==> config.mk <==
export PLATFORM = asap7
export DESIGN_NAME = pkt_grant_mux_flat
export DESIGN_NICKNAME = d
export VERILOG_FILES = /design/src/rtl/pkt_grant_mux_if.sv /design/src/rtl/pkt_grant_mux.sv /design/src/flat_wrapper.sv
export SDC_FILE = /design/constraint.sdc
export NUM_CORES = 1
export LEC_CHECK = 0
export ABC_CLOCK_PERIOD_IN_PS = 330
export BUFFER_PORTS_ARGS = -buffer_cell BUFx2_ASAP7_75t_R
export CORE_MARGIN = 2.5
export CORE_UTILIZATION = 38
export CORNER = TC
export DETAILED_ROUTE_END_ITERATION = 10
export PLACE_DENSITY = 0.7
export SYNTH_ARGS = -nofsm -noshare
export SYNTH_HDL_FRONTEND = slang
export SYNTH_SLANG_ARGS = --single-unit
==> constraint.sdc <==
# times in ps, capacitances in fF
create_clock -name clk -period 330 [get_ports clk]
set_input_delay 49.5 -clock clk [delete_from_list [all_inputs] [get_ports clk]]
set_output_delay 49.5 -clock clk [all_outputs]
set_load 5 [all_outputs]
==> src/rtl/pkt_grant_mux_if.sv <==
`default_nettype none
// ---------------------------------------------------------------------------
// pkt_grant_mux_if : requester, arbiter and output bundle of pkt_grant_mux
// Revision: 1.0
// ---------------------------------------------------------------------------
interface pkt_grant_mux_if #(
  parameter int DATA_W = 8
);
  logic [3:0]          in_valid_i;
  logic [4*DATA_W-1:0] in_data_i;
  logic [3:0]          in_last_i;
  logic [3:0]          in_ready_o;
  logic [3:0]          arb_req_o;
  logic [3:0]          arb_gnt_i;
  logic                out_valid_o;
  logic [DATA_W-1:0]   out_data_o;
  logic                out_last_o;
  logic [1:0]          out_port_o;
  logic                out_ready_i;
  logic                busy_o;
  logic                gnt_err_o;

  // Mux side
  modport slave (
    input  in_valid_i, in_data_i, in_last_i, arb_gnt_i, out_ready_i,
    output in_ready_o, arb_req_o, out_valid_o, out_data_o, out_last_o,
           out_port_o, busy_o, gnt_err_o
  );

  // Requesters / arbiter / downstream side
  modport master (
    output in_valid_i, in_data_i, in_last_i, arb_gnt_i, out_ready_i,
    input  in_ready_o, arb_req_o, out_valid_o, out_data_o, out_last_o,
           out_port_o, busy_o, gnt_err_o
  );
endinterface
`default_nettype wire

==> src/rtl/pkt_grant_mux.sv <==
`default_nettype none
// ---------------------------------------------------------------------------
// pkt_grant_mux : 4-port packet mux, locks onto an arbiter grant until last
// Revision: 1.0
// ---------------------------------------------------------------------------
module pkt_grant_mux #(
  parameter int DATA_W = 8
) (
  input  logic            clk,
  input  logic            reset,
  pkt_grant_mux_if.slave  bus
);

  localparam logic [0:0] ST_IDLE   = 1'b0;
  localparam logic [0:0] ST_LOCKED = 1'b1;

  logic [0:0]        state;
  logic [0:0]        state_nxt;
  logic [1:0]        lock_port;
  logic [1:0]        gnt_idx;
  logic              gnt_onehot;
  logic              gnt_legal;
  logic              slot_free;
  logic              accept;
  logic              sel_last;
  logic [DATA_W-1:0] sel_data;

  logic [3:0]        arb_req;
  logic [3:0]        in_ready;
  logic              busy;
  logic              gnt_err;

  logic              out_valid;
  logic [DATA_W-1:0] out_data;
  logic              out_last;
  logic [1:0]        out_port;

  // A grant is only honoured when exactly one bit is set and that port is valid
  assign gnt_onehot = (bus.arb_gnt_i != 4'b0000) &&
                      ((bus.arb_gnt_i & (bus.arb_gnt_i - 4'd1)) == 4'b0000);
  assign gnt_legal  = gnt_onehot && ((bus.arb_gnt_i & bus.in_valid_i) != 4'b0000);

  always_comb begin
    gnt_idx = 2'd0;
    case (bus.arb_gnt_i)
      4'b0010: gnt_idx = 2'd1;
      4'b0100: gnt_idx = 2'd2;
      4'b1000: gnt_idx = 2'd3;
      default: gnt_idx = 2'd0;
    endcase
  end

  assign slot_free = !out_valid || bus.out_ready_i;
  assign sel_data  = bus.in_data_i[lock_port*DATA_W +: DATA_W];
  assign sel_last  = bus.in_last_i[lock_port];
  assign accept    = (state == ST_LOCKED) && bus.in_valid_i[lock_port] && slot_free;

  // State register
  always_ff @(posedge clk or posedge reset) begin
    if (reset) begin
      state     <= ST_IDLE;
      lock_port <= 2'd0;
    end else begin
      state <= state_nxt;
      if (state == ST_IDLE && gnt_legal) begin
        lock_port <= gnt_idx;
      end
    end
  end

  // Next-state logic
  always_comb begin
    state_nxt = state;
    case (state)
      ST_IDLE: begin
        if (gnt_legal) begin
          state_nxt = ST_LOCKED;
        end
      end
      ST_LOCKED: begin
        if (accept && sel_last) begin
          state_nxt = ST_IDLE;
        end
      end
      default: state_nxt = ST_IDLE;
    endcase
  end

  // Output decode; requests are withheld while locked so the arbiter only
  // advances on real grant decisions.
  always_comb begin
    arb_req  = 4'b0000;
    in_ready = 4'b0000;
    busy     = 1'b0;
    gnt_err  = 1'b0;
    case (state)
      ST_IDLE: begin
        arb_req = bus.in_valid_i;
        gnt_err = (bus.arb_gnt_i != 4'b0000) && !gnt_legal && !reset;
      end
      ST_LOCKED: begin
        busy                = 1'b1;
        in_ready[lock_port] = slot_free;
      end
      default: begin
        busy = 1'b0;
      end
    endcase
  end

  // Output beat register: payload only changes when a new beat is taken
  always_ff @(posedge clk or posedge reset) begin
    if (reset) begin
      out_valid <= 1'b0;
      out_data  <= '0;
      out_last  <= 1'b0;
      out_port  <= 2'd0;
    end else if (accept) begin
      out_valid <= 1'b1;
      out_data  <= sel_data;
      out_last  <= sel_last;
      out_port  <= lock_port;
    end else if (bus.out_ready_i) begin
      out_valid <= 1'b0;
    end
  end

  assign bus.arb_req_o   = arb_req;
  assign bus.in_ready_o  = in_ready;
  assign bus.busy_o      = busy;
  assign bus.gnt_err_o   = gnt_err;
  assign bus.out_valid_o = out_valid;
  assign bus.out_data_o  = out_data;
  assign bus.out_last_o  = out_last;
  assign bus.out_port_o  = out_port;

endmodule
`default_nettype wire

==> src/flat_wrapper.sv <==
// flat-port wrapper written by rule: the top's interface ports become plain ports
module pkt_grant_mux_flat 
#(
  parameter int DATA_W = 8
)
  (clk, reset, bus_in_valid_i, bus_in_data_i, bus_in_last_i, bus_arb_gnt_i, bus_out_ready_i, bus_in_ready_o, bus_arb_req_o, bus_out_valid_o, bus_out_data_o, bus_out_last_o, bus_out_port_o, bus_busy_o, bus_gnt_err_o);
  pkt_grant_mux_if #(.DATA_W(DATA_W)) bus_i ();
  input  logic clk;
  input  logic reset;
  input wire logic [$bits(bus_i.in_valid_i)-1:0] bus_in_valid_i;
  input wire logic [$bits(bus_i.in_data_i)-1:0] bus_in_data_i;
  input wire logic [$bits(bus_i.in_last_i)-1:0] bus_in_last_i;
  input wire logic [$bits(bus_i.arb_gnt_i)-1:0] bus_arb_gnt_i;
  input wire logic [$bits(bus_i.out_ready_i)-1:0] bus_out_ready_i;
  output wire logic [$bits(bus_i.in_ready_o)-1:0] bus_in_ready_o;
  output wire logic [$bits(bus_i.arb_req_o)-1:0] bus_arb_req_o;
  output wire logic [$bits(bus_i.out_valid_o)-1:0] bus_out_valid_o;
  output wire logic [$bits(bus_i.out_data_o)-1:0] bus_out_data_o;
  output wire logic [$bits(bus_i.out_last_o)-1:0] bus_out_last_o;
  output wire logic [$bits(bus_i.out_port_o)-1:0] bus_out_port_o;
  output wire logic [$bits(bus_i.busy_o)-1:0] bus_busy_o;
  output wire logic [$bits(bus_i.gnt_err_o)-1:0] bus_gnt_err_o;
  assign bus_i.in_valid_i = bus_in_valid_i;
  assign bus_i.in_data_i = bus_in_data_i;
  assign bus_i.in_last_i = bus_in_last_i;
  assign bus_i.arb_gnt_i = bus_arb_gnt_i;
  assign bus_i.out_ready_i = bus_out_ready_i;
  assign bus_in_ready_o = bus_i.in_ready_o;
  assign bus_arb_req_o = bus_i.arb_req_o;
  assign bus_out_valid_o = bus_i.out_valid_o;
  assign bus_out_data_o = bus_i.out_data_o;
  assign bus_out_last_o = bus_i.out_last_o;
  assign bus_out_port_o = bus_i.out_port_o;
  assign bus_busy_o = bus_i.busy_o;
  assign bus_gnt_err_o = bus_i.gnt_err_o;
  pkt_grant_mux #(.DATA_W(DATA_W)) u_core (.clk(clk), .reset(reset), .bus(bus_i));
endmodule
==> impl_metrics.env, run 1 <==
export IMPL_rsz0062_at_grt="no"
export IMPL_synth_main_ff_cell="DFFASRHQNx1"
export IMPL_start_util_pct=40.4
export IMPL_post_drt_wl_per_cell_microns=1.81
export IMPL_rr_worst_depth=5
export IMPL_combPwrFrac_pct=67.7
export IMPL_htree_levels=1
export IMPL_p_switching_mw=0.226
export IMPL_grt_pass1_wl_microns=789
export IMPL_fin_nets=286
export IMPL_drv_slew=0
export IMPL_period_share_pct=92.8
export IMPL_finalWirelength_microns=517
export IMPL_hold_violations=0
export IMPL_clk_latency_ps=42
export IMPL_path_class="reg2reg"
export IMPL_cp_arrival_ps=332
export IMPL_yosysMostFrequentCell="INVx1"
export IMPL_post_place_ws_ps=32.3
export IMPL_place_gp_congestion=0.486
export IMPL_synth_common_cells="INVx1, NAND2x1, OA211x2"
export IMPL_avgSynthCellArea_sq_um=0.114
export IMPL_ctsResizeCount=0
export IMPL_hold_path_class="in2async"
export IMPL_cts_setup_buffers=0
export IMPL_die_w_microns=11.8
export IMPL_finalSetupViolCount=0
export IMPL_num_vias=1613
export IMPL_cp_end_kind="flop"
export IMPL_die_h_microns=11.8
export IMPL_setup_tns_ps=0
export IMPL_slew_limit_headroom_pct=70.4
export IMPL_ios=69
export IMPL_clk_pin_slew_worst_paths_ps=26
export IMPL_crit_chain="NAND2x1 -> OA211x2 -> OR4x2 -> INVx2 -> OR2x2"
export IMPL_diodes=0
export IMPL_ant_nets=0
export IMPL_setup_slack_ps=23.8
export IMPL_cts_tree="done"
export IMPL_ys_warn_count=1
export IMPL_p_leak_nw=16.8
export IMPL_switching_share_pct=48.0
export IMPL_ctsLongestPathBuffers=2
export IMPL_cpMaxStageDelayCell="DFFASRHQNx1"
export IMPL_drtIter0Drc=62
export IMPL_overflow=0
export IMPL_irDropWorstVdd_v=0.00426
export IMPL_fin_worst_skew_ps=3.34
export IMPL_path_depth=5
export IMPL_ys_seq_area_share_pct=31.9
export IMPL_routed_via_density=5.64
export IMPL_ys_top_cells_by_area="DFFASRHQNx1, OA211x2, NAND2x1, INVx1, OAI21x1"
export IMPL_place_inst=282
export IMPL_io_buffers=68
export IMPL_start_kind="flop"
export IMPL_critPathMaxFanout=13
export IMPL_fp_row_count=24
export IMPL_first_pass_iters=4
export IMPL_post_dp_cell_area_sq_um=24.5
export IMPL_synth_largest_area_cell="DFFASRHQNx1"
export IMPL_status="finished clean"
export IMPL_grt_max_degree=33
export IMPL_route_detailed_drc=0
export IMPL_netlist_area_leader_share_pct=31.9
export IMPL_worstReg2RegEnd="u_core.bus.out_valid_o"
export IMPL_dieArea_sq_um=140
export IMPL_ys_async_sr_fraction_pct=100
export IMPL_syn_inst=156
export IMPL_grt_pass1_vias=1621
export IMPL_ys_types=25
export IMPL_grt_util_all_layers_pct=4.43
export IMPL_rr_startpoint="u_core.lock_port[1]"
export IMPL_syn2layout_area_growth_pct=38.9
export IMPL_maxCapViolations=0
export IMPL_worstMarginPinSlew_ps=94.8
export IMPL_post_route_cell_area_sq_um=24.7
export IMPL_required_ps=356
export IMPL_hpwlAfterDp_microns=457
export IMPL_stdcell_count=286
export IMPL_seqPwrFrac_pct=26.3
export IMPL_rrSetupSlack_ps=24
export IMPL_fin_crit_ps=306
export IMPL_hold_buffers=0
export IMPL_clock_fmax_mhz=3270
export IMPL_crit_path_max_incr_delay_ps=96
export IMPL_power_frac_clock_pct=6.0
export IMPL_synth_area_sq_um=17.8
export IMPL_ys_seq_elements=15
export IMPL_power_density_nw_per_um2=19000
export IMPL_clock_sinks=15
export IMPL_fin_total_pwr_mw=0.470
export IMPL_core_area_sq_um=44.1
export IMPL_path_buf_inv=1
export IMPL_clockRootBuffer="BUFx2"
export IMPL_cts_buffers=3
export IMPL_drive_gt1_share_pct=47.1
export IMPL_p_int_mw=0.244
export IMPL_path_delay_family="simple AND/OR/NAND/NOR gates"
==> per-layer routing <==
metal | routed length (microns) | up-vias | GRT usage (%)
M5 | 80 | 0 | 4.17
M7 | 0 | - | 0
M4 | 69 | 47 | 2.02
M3 | 211 | 126 | 7.80
M1 | - | 658 | -
M2 | 157 | 782 | 8.04
M6 | 0 | 0 | 0
==> worst max-delay path by stage <==
stage                        startpoint                        to  slack, ps
detailed placement  u_core.lock_port[1]    u_core.bus.out_valid_o         32
finish              u_core.lock_port[1]    u_core.bus.out_valid_o         24
floorplan           u_core.lock_port[1]  u_core.bus.out_data_o[0]         62
global route        u_core.lock_port[1]    u_core.bus.out_valid_o         17
global placement    u_core.lock_port[1]    u_core.bus.out_valid_o         36
CTS                 u_core.lock_port[1]    u_core.bus.out_valid_o         26
==> power groups by stage <==
stage | clock network [mW] | logic (mW) | registers (mW)
floorplan | 0 | 0.269 | 0.116
global placement | 0 | 0.320 | 0.126
detailed placement | 0 | 0.322 | 0.126
CTS | 0.0289 | 0.322 | 0.124
global route | 0.0308 | 0.335 | 0.126
finish | 0.0284 | 0.318 | 0.124
==> metrics by stage <==
step	hold slack, ps	util [%]
floorplan	54.8	-
global placement	56.8	55.5
detailed placement	56.7	55.5
CTS	34.2	56.1
global route	34.2	56.1
finish	34.1	56.1
==> cell families (layout without fill, tap and decap cells) <==
logic type	after synthesis	after routing	synth area share, %
other	1	15	0.245
and+or+nand+nor	51	51	25.7
xor gates and xnor gates	2	2	1.80
AOI/OAI and AO/OA	41	41	27.0
DFF	15	15	31.9
buffers and inverters	46	114	13.3
==> cell type report <==
class	instances	area (sq um)
clock buffers	4	0.292
multi-input cells	94	9.71
repair buffers	72	5.31
tie cells	15	0.656
well taps	48	1.40
fillers	267	19.3
flip-flops and latches	15	5.69
inverters	38	1.69
==> sequential cells by signal, indices dropped and copies added (netlist names) <==
signal,count
u_core.state,1
u_core.bus.out_valid_o,1
u_core.bus.out_last_o,1
u_core.bus.out_data_o,8
u_core.lock_port,2
u_core.bus.out_port_o,2
==> cell usage in the layout, fill, tap and decap left out <==
| master | n |
|---|---|
| AO22x1 | 1 |
| AND2x2 | 5 |
| NOR2x1 | 4 |
| OR4x1 | 1 |
| OR2x2 | 1 |
| XNOR2x2 | 2 |
| BUFx2 | 72 |
| OA21x2 | 5 |
| AO21x1 | 2 |
| OR3x1 | 11 |
| AO32x1 | 1 |
| DFFASRHQNx1 | 15 |
| INVx1 | 36 |
| TIEHIx1 | 15 |
| INVx2 | 2 |
| NAND2x1 | 22 |
| OAI21x1 | 9 |
| OR4x2 | 1 |
| OA211x2 | 20 |
| AND3x1 | 5 |
| AOI211x1 | 2 |
| NAND3x1 | 1 |
| BUFx3 | 4 |
| AO221x1 | 1 |
==> worst min-delay path, cell delays in order <==
cell and delay (ps):
BUFx2 15, INVx1 12, BUFx3 33
No activity file was read; power rests on OpenSTA's default activity.
==> run 2: changes to the inputs <==
--- a/config.mk
+++ b/config.mk
@@ -5,13 +5,15 @@
 export SDC_FILE = /design/constraint.sdc
 export NUM_CORES = 1
 export LEC_CHECK = 0
+export ABC_AREA = 1
 export ABC_CLOCK_PERIOD_IN_PS = 330
 export BUFFER_PORTS_ARGS = -buffer_cell BUFx2_ASAP7_75t_R
 export CORE_MARGIN = 2.5
 export CORE_UTILIZATION = 38
 export CORNER = TC
 export DETAILED_ROUTE_END_ITERATION = 10
-export PLACE_DENSITY = 0.7
+export PLACE_DENSITY = 0.68
+export RECOVER_POWER = 100
 export SYNTH_ARGS = -nofsm -noshare
 export SYNTH_HDL_FRONTEND = slang
 export SYNTH_SLANG_ARGS = --single-unit
==> run 2 against run 1 <==
- largest cell class unchanged
- critical path type is now reg2out
- critical endpoint is now bus_in_ready_o[1]
- flip-flop and latch count unchanged
- highest routed layer unchanged
- register-to-register slack better by 13 ps
- combinational power down 5%
- synthesized cell count unchanged
==> impl_metrics.env, run 2 <==
export IMPL_rr_worst_depth=8
export IMPL_grt_pass1_vias=1551
export IMPL_clk_latency_ps=42
export IMPL_ant_nets=0
export IMPL_worstMarginPinSlew_ps=86.8
export IMPL_first_pass_iters=2
export IMPL_period_share_pct=92.9
export IMPL_rr_startpoint="u_core.lock_port[0]"
export IMPL_hold_path_class="in2reg"
export IMPL_ys_async_sr_fraction_pct=100
export IMPL_cts_setup_buffers=0
export IMPL_ys_warn_count=1
export IMPL_ys_seq_elements=15
export IMPL_clockRootBuffer="BUFx2"
export IMPL_routed_via_density=5.16
export IMPL_fin_total_pwr_mw=0.446
export IMPL_grt_util_all_layers_pct=3.96
export IMPL_grt_pass1_wl_microns=770
export IMPL_diodes=0
export IMPL_rrSetupSlack_ps=36
export IMPL_startpoint="u_core.lock_port[0]"
export IMPL_status="finished clean"
export IMPL_hold_violations=0
export IMPL_synth_main_ff_cell="DFFASRHQNx1"
export IMPL_htree_levels=1
export IMPL_die_h_microns=12.3
export IMPL_start_kind="flop"
export IMPL_cts_buffers=3
export IMPL_irDropWorstVdd_v=0.00347
export IMPL_syn_inst=156
export IMPL_syn2layout_area_growth_pct=32.0
export IMPL_power_density_nw_per_um2=16700
export IMPL_drv_slew=0
export IMPL_cts_tree="done"
export IMPL_finalSetupViolCount=0
export IMPL_critPathMaxFanout=5
export IMPL_hold_path_startpoint="bus_out_ready_i"
export IMPL_synth_largest_area_cell="DFFASRHQNx1"
export IMPL_hpwlAfterDp_microns=455
export IMPL_ys_top_cells_by_area="DFFASRHQNx1, AO22x1, OAI21x1, NAND2x1, NAND2x2"
export IMPL_cpMaxStageDelayCell="DFFASRHQNx1"
export IMPL_die_w_microns=12.3
export IMPL_path_delay_family="flip-flops"
export IMPL_fin_crit_ps=307
export IMPL_slew_limit_headroom_pct=72.9
export IMPL_io_buffers=68
export IMPL_netlist_area_leader_share_pct=28.1
export IMPL_grt_max_degree=25
export IMPL_required_ps=281
export IMPL_cp_arrival_ps=257
export IMPL_path_buf_inv=2
export IMPL_route_detailed_drc=0
export IMPL_ys_seq_area_share_pct=28.1
export IMPL_drive_gt1_share_pct=41.5
export IMPL_hold_buffers=0
export IMPL_start_util_pct=39.8
export IMPL_avgSynthCellArea_sq_um=0.130
export IMPL_synth_area_sq_um=20.2
export IMPL_drtIter0Drc=50
export IMPL_worstReg2RegEnd="u_core.bus.out_data_o[3]"
export IMPL_ctsResizeCount=0
export IMPL_fp_row_count=26
export IMPL_holdPathEnd="u_core.bus.out_valid_o"
export IMPL_rsz0062_at_grt="no"
export IMPL_fin_worst_skew_ps=2.65
export IMPL_fin_nets=289
export IMPL_layout_common_cells="BUFx2, NAND2x1, INVx1"
export IMPL_cp_end_kind="primary output"
export IMPL_yosysMostFrequentCell="INVx1"
export IMPL_final_common_cell="BUFx2"
export IMPL_clock_sinks=15
export IMPL_hold_depth=2
export IMPL_ios=69
export IMPL_post_route_util_pct=52.6
export IMPL_clock_fmax_mhz=3260
export IMPL_crit_path_max_incr_delay_ps=87
export IMPL_place_gp_congestion=0.495
export IMPL_core_area_sq_um=50.8
export IMPL_num_fill_cells=306
export IMPL_synth_common_cells="INVx1, NAND2x1, NOR2x1"
export IMPL_num_vias=1511
export IMPL_clk_pin_slew_worst_paths_ps=26
export IMPL_largest_reg_flops=8
export IMPL_dieArea_sq_um=151
export IMPL_p_leak_nw=18.2
export IMPL_setup_tns_ps=0
export IMPL_post_drt_wl_per_cell_microns=1.69
export IMPL_path_class="reg2out"
export IMPL_overflow=0
export IMPL_maxCapViolations=0
export IMPL_finalWirelength_microns=496
export IMPL_crit_chain="INVx1 -> NAND2x1 -> NOR2x1 -> BUFx2"
export IMPL_ys_types=25
export IMPL_ctsLongestPathBuffers=2
-- run 2: cell types whose count changed after synthesis, sizes merged, moves of 3 or more --
cell and delta:
OAI22 +3, INV -5, OR3 -11, BUF -4, NAND2 +8, OAI21 +7, OA21 -5, NOR2 +15
OA211 -19, AO22 +15, AND3 -4
-- run 2: how the worst max path moves through the flow --
stage / to / slack, ps / depth (start not counted)
2_1_floorplan: u_core.bus.out_port_o[0] / 58 / 8
4_1_cts: bus_in_ready_o[3] / 19 / 4
5_1_grt: bus_in_ready_o[1] / 13 / 4
3_3_place_gp: u_core.bus.out_data_o[3] / 52 / 8
6_report: bus_in_ready_o[1] / 23 / 4
3_5_place_dp: u_core.bus.out_data_o[3] / 48 / 8
-- run 2: where the power goes --
| part | leakage, nW | switching [mW] | internal (mW) |
|---|---|---|---|
| logic | 15.4 | 0.192 | 0.109 |
| registers | 2.51 | 0.0298 | 0.0859 |
| clock network | 0.273 | 0.0164 | 0.0123 |
-- run 2: routing by layer --
layer	global-route usage [%]	up-vias	wire length [microns]
M7	0	-	0
M6	0	0	0
M5	2.84	0	58
M4	3.47	38	83
M3	6.53	92	191
M2	7.00	730	162
M1	-	651	-
-- run 2: logic make-up (layout without fill, tap and decap cells) --
family                 count (synthesis)  count (layout)  synth area share, %
AO/OA/AOI/OAI                         39              39                 24.0
XOR/XNOR                               1               1                0.793
buffers and inverters                 37             108                 14.0
flip-flops                            15              15                 28.1
other                                  1              15                0.216
AND/OR/NAND/NOR                       63              63                 32.9
-- run 2: area by class of cell --
type	instances	area (sq um)	share of cell area [%]
clock buffers	4	0.292	1.09
inverters	33	2.04	7.65
multi-input cells	103	11.3	42.2
flip-flops and latches	15	5.69	21.3
well taps	52	1.52	5.68
tie cells	15	0.656	2.46
repair buffers	71	5.25	19.7
-- run 2: stage by stage --
| step | hold slack, ps | setup WS [ps] | cell area [sq um] | instances |
|---|---|---|---|---|
| after detailed placement | 61.8 | 48.0 | 26.9 | 289 |
| final | 14.8 | 23.3 | 26.7 | 293 |
| after global routing | 13.8 | 12.8 | 26.7 | 293 |
| after floorplan | 46.3 | 58.4 | 20.8 | 170 |
| after global placement | 61.6 | 52.0 | 26.9 | 289 |
| after CTS | 15.0 | 19.3 | 27.2 | 293 |
==> run 3: changes to the inputs <==
--- a/config.mk
+++ b/config.mk
@@ -5,14 +5,14 @@
 export SDC_FILE = /design/constraint.sdc
 export NUM_CORES = 1
 export LEC_CHECK = 0
-export ABC_AREA = 1
+export ABC_AREA = 0
 export ABC_CLOCK_PERIOD_IN_PS = 330
 export BUFFER_PORTS_ARGS = -buffer_cell BUFx2_ASAP7_75t_R
 export CORE_MARGIN = 2.5
 export CORE_UTILIZATION = 38
 export CORNER = TC
 export DETAILED_ROUTE_END_ITERATION = 10
-export PLACE_DENSITY = 0.68
+export PLACE_DENSITY = 0.7
 export RECOVER_POWER = 100
 export SYNTH_ARGS = -nofsm -noshare
 export SYNTH_HDL_FRONTEND = slang
==> constraint.sdc (replaced) <==
# times in ps, capacitances in fF
create_clock -name clk -period 330 [get_ports clk]
set_input_delay 49.5 -clock clk [delete_from_list [all_inputs] [get_ports clk]]
set_output_delay 49.5 -clock clk [all_outputs]
set_load 0.5 [all_outputs]
==> run 3 against run 2 <==
- utilization is 4.0 points higher
- clock skew is 0.70 ps higher
- setup slack better by 3.4 ps
- first-iteration DRC count is 34% lower
- critical endpoint is now u_core.bus.out_valid_o
- largest power group unchanged
==> impl_metrics.env, run 3 (synthesized netlist as in run 1, its figures left out) <==
export IMPL_cts_setup_buffers=0
export IMPL_overflow=0
export IMPL_whs_ps=38.1
export IMPL_drive_gt1_share_pct=47.3
export IMPL_top_layer_used="M5"
export IMPL_worstReg2RegEnd="u_core.bus.out_valid_o"
export IMPL_rsz0062_at_grt="no"
export IMPL_post_route_util_pct=56.5
export IMPL_slew_limit_headroom_pct=70.8
export IMPL_fin_crit_ps=303
export IMPL_rr_startpoint="u_core.lock_port[1]"
export IMPL_drt_m2_wl_microns=161
export IMPL_grt_pass1_vias=1526
export IMPL_p_switching_mw=0.169
export IMPL_ios=69
export IMPL_dieArea_sq_um=140
export IMPL_finalSetupViolCount=0
export IMPL_critPathMaxFanout=13
export IMPL_grt_max_degree=33
export IMPL_place_gp_congestion=0.484
export IMPL_grt_pass1_wl_microns=783
export IMPL_grt_util_all_layers_pct=4.42
export IMPL_post_route_cell_area_sq_um=24.9
export IMPL_hold_buffers=0
export IMPL_start_kind="flop"
export IMPL_io_buffers=68
export IMPL_maxCapViolations=0
export IMPL_ctsLongestPathBuffers=2
export IMPL_largest_reg_flops=8
export IMPL_clockRootBuffer="BUFx2"
export IMPL_seqPwrFrac_pct=28.3
export IMPL_status="finished clean"
export IMPL_rrSetupSlack_ps=27
export IMPL_core_area_sq_um=44.1
export IMPL_layout_common_cells="BUFx2, INVx1, NAND2x1"
export IMPL_final_common_cell="BUFx2"
export IMPL_start_util_pct=40.4
export IMPL_die_h_microns=11.8
export IMPL_wl_m3_microns=205
export IMPL_routed_via_density=5.56
export IMPL_clk_latency_ps=43
export IMPL_cp_arrival_ps=331
export IMPL_syn2layout_area_growth_pct=39.9
export IMPL_irDropWorstVdd_v=0.00430
export IMPL_cts_tree="done"
export IMPL_path_class="reg2reg"
export IMPL_stdcell_count=287
export IMPL_post_dp_cell_area_sq_um=24.5
export IMPL_place_inst=283
export IMPL_cp_end_kind="flop"
export IMPL_die_w_microns=11.8
export IMPL_hold_violations=0
export IMPL_hold_path_class="in2async"
export IMPL_power_density_nw_per_um2=16900
export IMPL_drtIter0Drc=33
export IMPL_combPwrFrac_pct=62.3
export IMPL_clk_pin_slew_worst_paths_ps=29
export IMPL_ctsResizeCount=0
export IMPL_drv_slew=0
export IMPL_setup_tns_ps=0
export IMPL_finalWirelength_microns=511
export IMPL_p_leak_nw=17.0
export IMPL_switching_share_pct=40.0
export IMPL_required_ps=357
export IMPL_fin_worst_skew_ps=3.36
export IMPL_p_int_mw=0.253
export IMPL_clock_sinks=15
export IMPL_hpwlAfterDp_microns=452
export IMPL_fin_nets=287
export IMPL_post_drt_wl_per_cell_microns=1.78
export IMPL_num_vias=1596
export IMPL_diodes=0
export IMPL_cts_buffers=3
export IMPL_htree_levels=1
export IMPL_fp_row_count=24
export IMPL_period_share_pct=91.9
export IMPL_route_detailed_drc=0
export IMPL_clock_fmax_mhz=3300
export IMPL_worstMarginPinSlew_ps=93.4
export IMPL_first_pass_iters=2
export IMPL_rr_worst_depth=5
export IMPL_route_m4_wl_microns=62
export IMPL_power_frac_clock_pct=9.4
export IMPL_ant_nets=0
[run 3: changes by cell type in the layout (fill, tap and decap cells not counted), sizes merged, moves of 3 or more]
cell,before,now
NAND2,30,22
INV,33,38
OA211,1,20
OAI21,16,9
NOR2,19,4
OAI22,3,0
OR3,0,11
AND3,1,5
OA21,0,5
AO22,16,1
[run 3: metrics by stage]
| stage | setup WS, ps | power (mW) |
|---|---|---|
| after floorplan | 62.0 | 0.325 |
| after global placement | 36.5 | 0.389 |
| after detailed placement | 31.7 | 0.390 |
| after CTS | 24.8 | 0.429 |
| after global routing | 13.0 | 0.445 |
| final | 26.7 | 0.422 |
[run 3: worst max path at each step]
stage	from	end	slack, ps	depth (start not counted)
final	u_core.lock_port[1]	u_core.bus.out_valid_o	27	5
after global routing	u_core.lock_port[1]	u_core.bus.out_valid_o	13	5
after CTS	u_core.lock_port[1]	u_core.bus.out_valid_o	25	5
after detailed placement	u_core.lock_port[1]	u_core.bus.out_valid_o	32	5
after global placement	u_core.lock_port[1]	u_core.bus.out_valid_o	36	5
after floorplan	u_core.lock_port[1]	u_core.bus.out_data_o[0]	62	6
[run 3: worst max-delay path: stages (launching register included)]
cell and delay, ps:
DFFASRHQNx1 96, NAND2x1 16, OA211x2 36, OR4x2 67, INVx2 40, OR2x2 30
[run 3: final cells by class]
| cell class | instances | area [sq um] |
|---|---|---|
| Sequential cell | 15 | 5.69 |
| Multi-Input combinational cell | 94 | 9.71 |
| Fill cell | 286 | 19.2 |
| Timing Repair Buffer | 73 | 5.35 |
| Tie cell | 15 | 0.656 |
| Inverter | 38 | 1.69 |
| Tap cell | 48 | 1.40 |
| Clock buffer | 4 | 0.423 |
[run 3: per-layer routing]
layer,track usage (%),vias to the layer above
M3,7.52,98
M1,-,660
M4,2.49,45
M2,8.01,793
M6,0,0
M7,0,-
M5,4.08,0
[run 3: power by group through the flow]
stage	Sequential, mW	Clock, mW	Combinational (mW)
6_report	0.119	0.0397	0.262
5_1_grt	0.122	0.0421	0.281
4_1_cts	0.120	0.0400	0.269
3_5_place_dp	0.122	0	0.269
3_3_place_gp	0.122	0	0.267
2_1_floorplan	0.116	0	0.209
